===== config.mk =====
export PLATFORM = asap7
export DESIGN_NAME = core_seq
export DESIGN_NICKNAME = d
export VERILOG_FILES = /design/src/rtl/core_seq.sv
export SDC_FILE = /design/constraint.sdc
export NUM_CORES = 1
export LEC_CHECK = 0
export BUFFER_PORTS_ARGS = -buffer_cell BUFx2_ASAP7_75t_R
export CAP_MARGIN = 20
export CORE_ASPECT_RATIO = 2
export CORE_UTILIZATION = 54
export CORNER = TC
export CTS_BUF_LIST = BUFx4_ASAP7_75t_R
export CTS_CLUSTER_DIAMETER = 5
export DETAILED_ROUTE_END_ITERATION = 7
export HOLD_SLACK_MARGIN = 8.0
export PLACE_DENSITY = 0.95
export SLEW_MARGIN = 20
export SYNTH_ARGS = -nofsm -noshare
export SYNTH_HDL_FRONTEND = slang
export SYNTH_SLANG_ARGS = --single-unit

===== constraint.sdc =====
# times in ps, capacitances in fF
create_clock -name clk -period 630 [get_ports clk]
set_clock_uncertainty 15 [all_clocks]
set_input_delay 94.5 -clock clk [delete_from_list [all_inputs] [get_ports clk]]
set_output_delay 94.5 -clock clk [all_outputs]
set_load 0.5 [all_outputs]

===== src/rtl/core_seq.sv =====
// Multi-cycle sequencer around the RV32I control/decode unit: owns PC, IR and load latch,
// arbitrates one memory bus. Optional ack watchdog enabled by defining CORE_SEQ_TIMEOUT_EN.
module core_seq #(
    parameter logic [31:0] RESET_PC       = 32'h0000_0000,
    parameter int          TIMEOUT_CYCLES = 255
) (
    input  logic        clk,
    input  logic        nrst,
    output logic [31:0] pc_out,
    output logic [31:0] instr_out,
    input  logic [31:0] pc_next_in,
    input  logic        reg_wr_en_in,
    output logic        reg_wr_en_out,
    input  logic [31:0] dmem_rd_addr_in,
    input  logic        dmem_wr_en_in,
    input  logic [31:0] dmem_wr_addr_in,
    input  logic [31:0] dmem_wr_data_in,
    output logic [31:0] dmem_rd_data_out,
    output logic        mem_req,
    output logic        mem_we,
    output logic [31:0] mem_addr,
    output logic [31:0] mem_wdata,
    input  logic [31:0] mem_rdata,
    input  logic        mem_ack,
    output logic        halted,
    output logic        fault,
    output logic [31:0] retired
);

    // state   | meaning
    // S_FETCH | bus read at pc, wait for ack, capture IR
    // S_EXEC  | one cycle for the control unit to settle on IR
    // S_MEM   | load/store bus transfer, wait for ack
    // S_WB    | commit: register write, pc update, retire count
    // S_HALT  | stopped (SYSTEM opcode, misaligned target or timeout)
    typedef enum logic [2:0] {
        S_FETCH,
        S_EXEC,
        S_MEM,
        S_WB,
        S_HALT
    } state_t;

    localparam logic [6:0] OP_LOAD   = 7'b0000011;
    localparam logic [6:0] OP_STORE  = 7'b0100011;
    localparam logic [6:0] OP_SYSTEM = 7'b1110011;

    state_t      state;
    logic [31:0] pc;
    logic [31:0] ir;
    logic [31:0] ld_data;
    logic        timeout_hit;
    logic        target_ok;

`ifdef CORE_SEQ_TIMEOUT_EN
    localparam int TO_W = ($clog2(TIMEOUT_CYCLES + 1) > 8) ? $clog2(TIMEOUT_CYCLES + 1) : 8;
    logic [TO_W-1:0] wait_cnt;

    // Counter is zero outside bus states, so it is already clear on every FETCH/MEM entry.
    always_ff @(posedge clk) begin
        if (!nrst) begin
            wait_cnt <= '0;
        end else if (mem_req && !mem_ack && !timeout_hit) begin
            wait_cnt <= wait_cnt + 1'b1;
        end else begin
            wait_cnt <= '0;
        end
    end

    assign timeout_hit = mem_req && !mem_ack && (wait_cnt == TO_W'(TIMEOUT_CYCLES - 1));
`else
    localparam int unused_timeout_cycles = TIMEOUT_CYCLES;
    assign timeout_hit = 1'b0;
`endif

    assign target_ok = (pc_next_in[1:0] == 2'b00);

    always_ff @(posedge clk) begin
        if (!nrst) begin
            state   <= S_FETCH;
            pc      <= RESET_PC;
            ir      <= 32'h0000_0013;
            ld_data <= 32'h0;
            fault   <= 1'b0;
            retired <= 32'h0;
        end else begin
            case (state)
                S_FETCH: begin
                    if (mem_ack) begin
                        ir    <= mem_rdata;
                        state <= S_EXEC;
                    end else if (timeout_hit) begin
                        fault <= 1'b1;
                        state <= S_HALT;
                    end
                end
                S_EXEC: begin
                    if (ir[6:0] == OP_SYSTEM) begin
                        state <= S_HALT;
                    end else if (ir[6:0] == OP_LOAD || ir[6:0] == OP_STORE) begin
                        state <= S_MEM;
                    end else begin
                        state <= S_WB;
                    end
                end
                S_MEM: begin
                    if (mem_ack) begin
                        if (ir[6:0] == OP_LOAD) begin
                            ld_data <= mem_rdata;
                        end
                        state <= S_WB;
                    end else if (timeout_hit) begin
                        fault <= 1'b1;
                        state <= S_HALT;
                    end
                end
                S_WB: begin
                    if (!target_ok) begin
                        fault <= 1'b1;
                        state <= S_HALT;
                    end else begin
                        pc      <= pc_next_in;
                        retired <= retired + 32'd1;
                        state   <= S_FETCH;
                    end
                end
                S_HALT: begin
                    state <= S_HALT;
                end
                default: begin
                    state <= S_HALT;
                end
            endcase
        end
    end

    always_comb begin
        mem_req   = 1'b0;
        mem_we    = 1'b0;
        mem_addr  = 32'h0;
        mem_wdata = 32'h0;
        case (state)
            S_FETCH: begin
                mem_req  = 1'b1;
                mem_addr = pc;
            end
            S_MEM: begin
                mem_req   = 1'b1;
                mem_we    = dmem_wr_en_in;
                mem_addr  = dmem_wr_en_in ? dmem_wr_addr_in : dmem_rd_addr_in;
                mem_wdata = dmem_wr_data_in;
            end
            default: ;
        endcase
    end

    assign reg_wr_en_out    = (state == S_WB) && reg_wr_en_in && target_ok;
    assign halted           = (state == S_HALT);
    assign pc_out           = pc;
    assign instr_out        = ir;
    assign dmem_rd_data_out = ld_data;

endmodule


==> results.json <==
{
  "ios": 362,
  "viasPerCell": 6.73,
  "cts_resized": 0,
  "synth-seq-cells": 132,
  "clk_latency_ps": 75,
  "yosysWarnings": 1,
  "fin_ws_ps": 134,
  "slew_viol_final": 0,
  "chipHeight_um": 21.2,
  "vdd_drop_max_v": 0.00166,
  "end_kind": "output port",
  "grt_pass1_wl_um": 4180,
  "vias": 8830,
  "ctsHoldBuffers": 0,
  "p_comb_share_pct": 27.2,
  "ys_seq_area_share_pct": 38.5,
  "synth.avg_cell_area_um2": 0.119,
  "synth_largest_type_area_fraction_pct": 38.5,
  "grt_max_degree": 69,
  "synthFlopType": "DFFHQNx1",
  "fill_cells": 903,
  "cts_max_path_buffers": 2,
  "start_util_pct": 55.3,
  "synth_fp_nets": 1005,
  "synth_most_common_cell": "INVx1",
  "arrival_ps": 387,
  "grtUsageTotal_pct": 13.2,
  "layout_worst_path_cycle_share_pct": 78.8,
  "ant_nets": 0,
  "drv_cap": 0,
  "critPathLaunchType": "flop",
  "synth.distinct_cells": 27,
  "p_per_area_nw_per_um2": 4720,
  "synth_area_leaders": "DFFHQNx1 39%, OA211x2 14%, NAND2x1 11%",
  "finalSetupTns_ps": 0,
  "htree_levels": 4,
  "clock_power_share_pct": 25.9,
  "hold_path.class": "in2reg",
  "cts-root-buf": "BUFx4",
  "regArea_um2": 38.5,
  "cts-buffers-inserted": 17,
  "status": "finished, final reports clean",
  "routed_wl_um": 2790,
  "cts_setup_buffers": 0,
  "drc": 0,
  "synth_top_cell_by_area": "DFFHQNx1",
  "internal-power_uw": 420,
  "wl_per_cell_um": 2.13,
  "path_class": "reg2out",
  "finalHoldViolCount": 0,
  "tritoncts": "done",
  "syn-instance-count": 840,
  "fp.dieW_um": 11.6,
  "max_freq_mhz": 2010,
  "cts_sinks": 132,
  "multi_input_area_um2": 50.1,
  "drt_iter0_markers": 240,
  "cp_max_fo": 68,
  "wl_m4_um": 428,
  "fin_nets": 1325,
  "pre_cts_slack_ps": 145,
  "rows": 70,
  "dr_wl_m3_um": 1330,
  "dr.pass1.iters": 4,
  "critPathRequiredTime_ps": 521,
  "setup_viol_count_final": 0,
  "area_growth_pct": 28.6,
  "io_buffers": 361,
  "place.gp.congestion": 0.581,
  "grt_pass1_vias": 8378,
  "leakagePower_uw": 0.125,
  "ys_async_sr_fraction_pct": 0,
  "synth.cell_area_um2": 99.9,
  "core_area_um2": 181,
  "rsz0062_at_grt": "false",
  "m2Wirelength_um": 824,
  "n_antenna_cell": 0,
  "max-slew-margin-rel_pct": 28.1,
  "seqPwrFrac_pct": 46.9,
  "tightestPinTransition_ps": 230,
  "hold_ws_ps": 34.1,
  "final_layout_size_suffix_gt1_share_pct": 51.0,
  "switching_share_pct": 30.7,
  "synthTopCellsByCount": "138 x INVx1, 132 x DFFHQNx1, 131 x NAND2x1",
  "dp_hpwl_um": 2170,
  "die_area_um2": 247,
  "layout_min_cycle_time_ps": 496,
  "path_clk_slew_ps": 24,
  "switching_power_uw": 186,
  "grt-ovfl-total": 0
}
[power groups by stage]
stage               combinational, µW  clock (µW)  sequential (µW)
floorplan                         111           0              289
global placement                  162           0              295
detailed placement                164           0              295
CTS                               165         158              285
global route                      172         164              286
finish                            165         157              285
[final cells by class]
cell class / count / area share [%]
multi-input combinational: 504 / 39.0
sequential: 132 / 30.0
timing repair buffer: 367 / 20.9
inverter: 138 / 4.71
tap: 140 / 3.18
clock buffer: 18 / 1.43
clock inverter: 13 / 0.817
[layer usage]
layer  track usage, %  up-vias  part of all wire, %
M1                  -     3434                    -
M2               23.8     4468                   30
M3               26.4      731                   48
M4               7.76      197                   15
M5               7.06        0                  7.5
M6                  0        0                    0
M7                  0        -                    0
[stage by stage]
| stage | instance area [µm²] | std cells | total power, µW | util [%] |
|---|---|---|---|---|
| after global routing | 128 | 1312 | 622 | 71.1 |
| after detailed placement | 126 | 1281 | 459 | 69.5 |
| after floorplan | 99.9 | 840 | 400 | - |
| final | 128 | 1312 | 607 | 71.1 |
| after global placement | 126 | 1281 | 456 | 69.5 |
| after CTS | 128 | 1312 | 607 | 71.1 |
[placed cells by master, fill, tap and decap left out, drive strengths merged]
cell type / instances
AND2: 44
AND3: 53
AND4: 1
AND5: 2
AO21: 43
AOI21: 3
AOI211: 1
BUF: 385
DFFHQN: 132
INV: 151
NAND2: 131
NOR2: 5
NOR3: 4
OA21: 5
OA211: 124
OA31: 1
OAI21: 12
OR2: 12
OR3: 26
OR4: 20
OR5: 8
XNOR2: 9
[path summary, 6_finish.rpt]
check	from	cells after the start	slack (ps)	endpoint
setup / recovery	state[0]	4	134	mem_addr[4]
hold / removal	pc_next_in[11]	2	34	pc_out[11]
setup reg to reg	state[0]	7	193	dmem_rd_data_out[18]
hold reg to reg	pc_out[1]	2	51	pc_out[1]
[logic make-up (layout without fill, tap and decap cells)]
family          after synthesis  after routing  share of synthesized area (%)
buf+inv                     204            536                           11.4
xor+xnor                      9              9                           1.46
compound gates              189            189                           20.9
simple gates                306            306                           27.7
flops                       132            132                           38.5
[flip-flops by register name, summed over array words and instances (netlist names)]
register          count
fault                 1
state                 3
pc_out               32
instr_out            32
dmem_rd_data_out     32
retired              32
[worst max-delay path, stage by stage, from the launching register on]
cell and delay, ps:
DFFHQNx1 78, NAND2x1 32, INVx2 64, OA211x2 88
BUFx2 23
No activity file was read; power rests on OpenSTA's default activity.
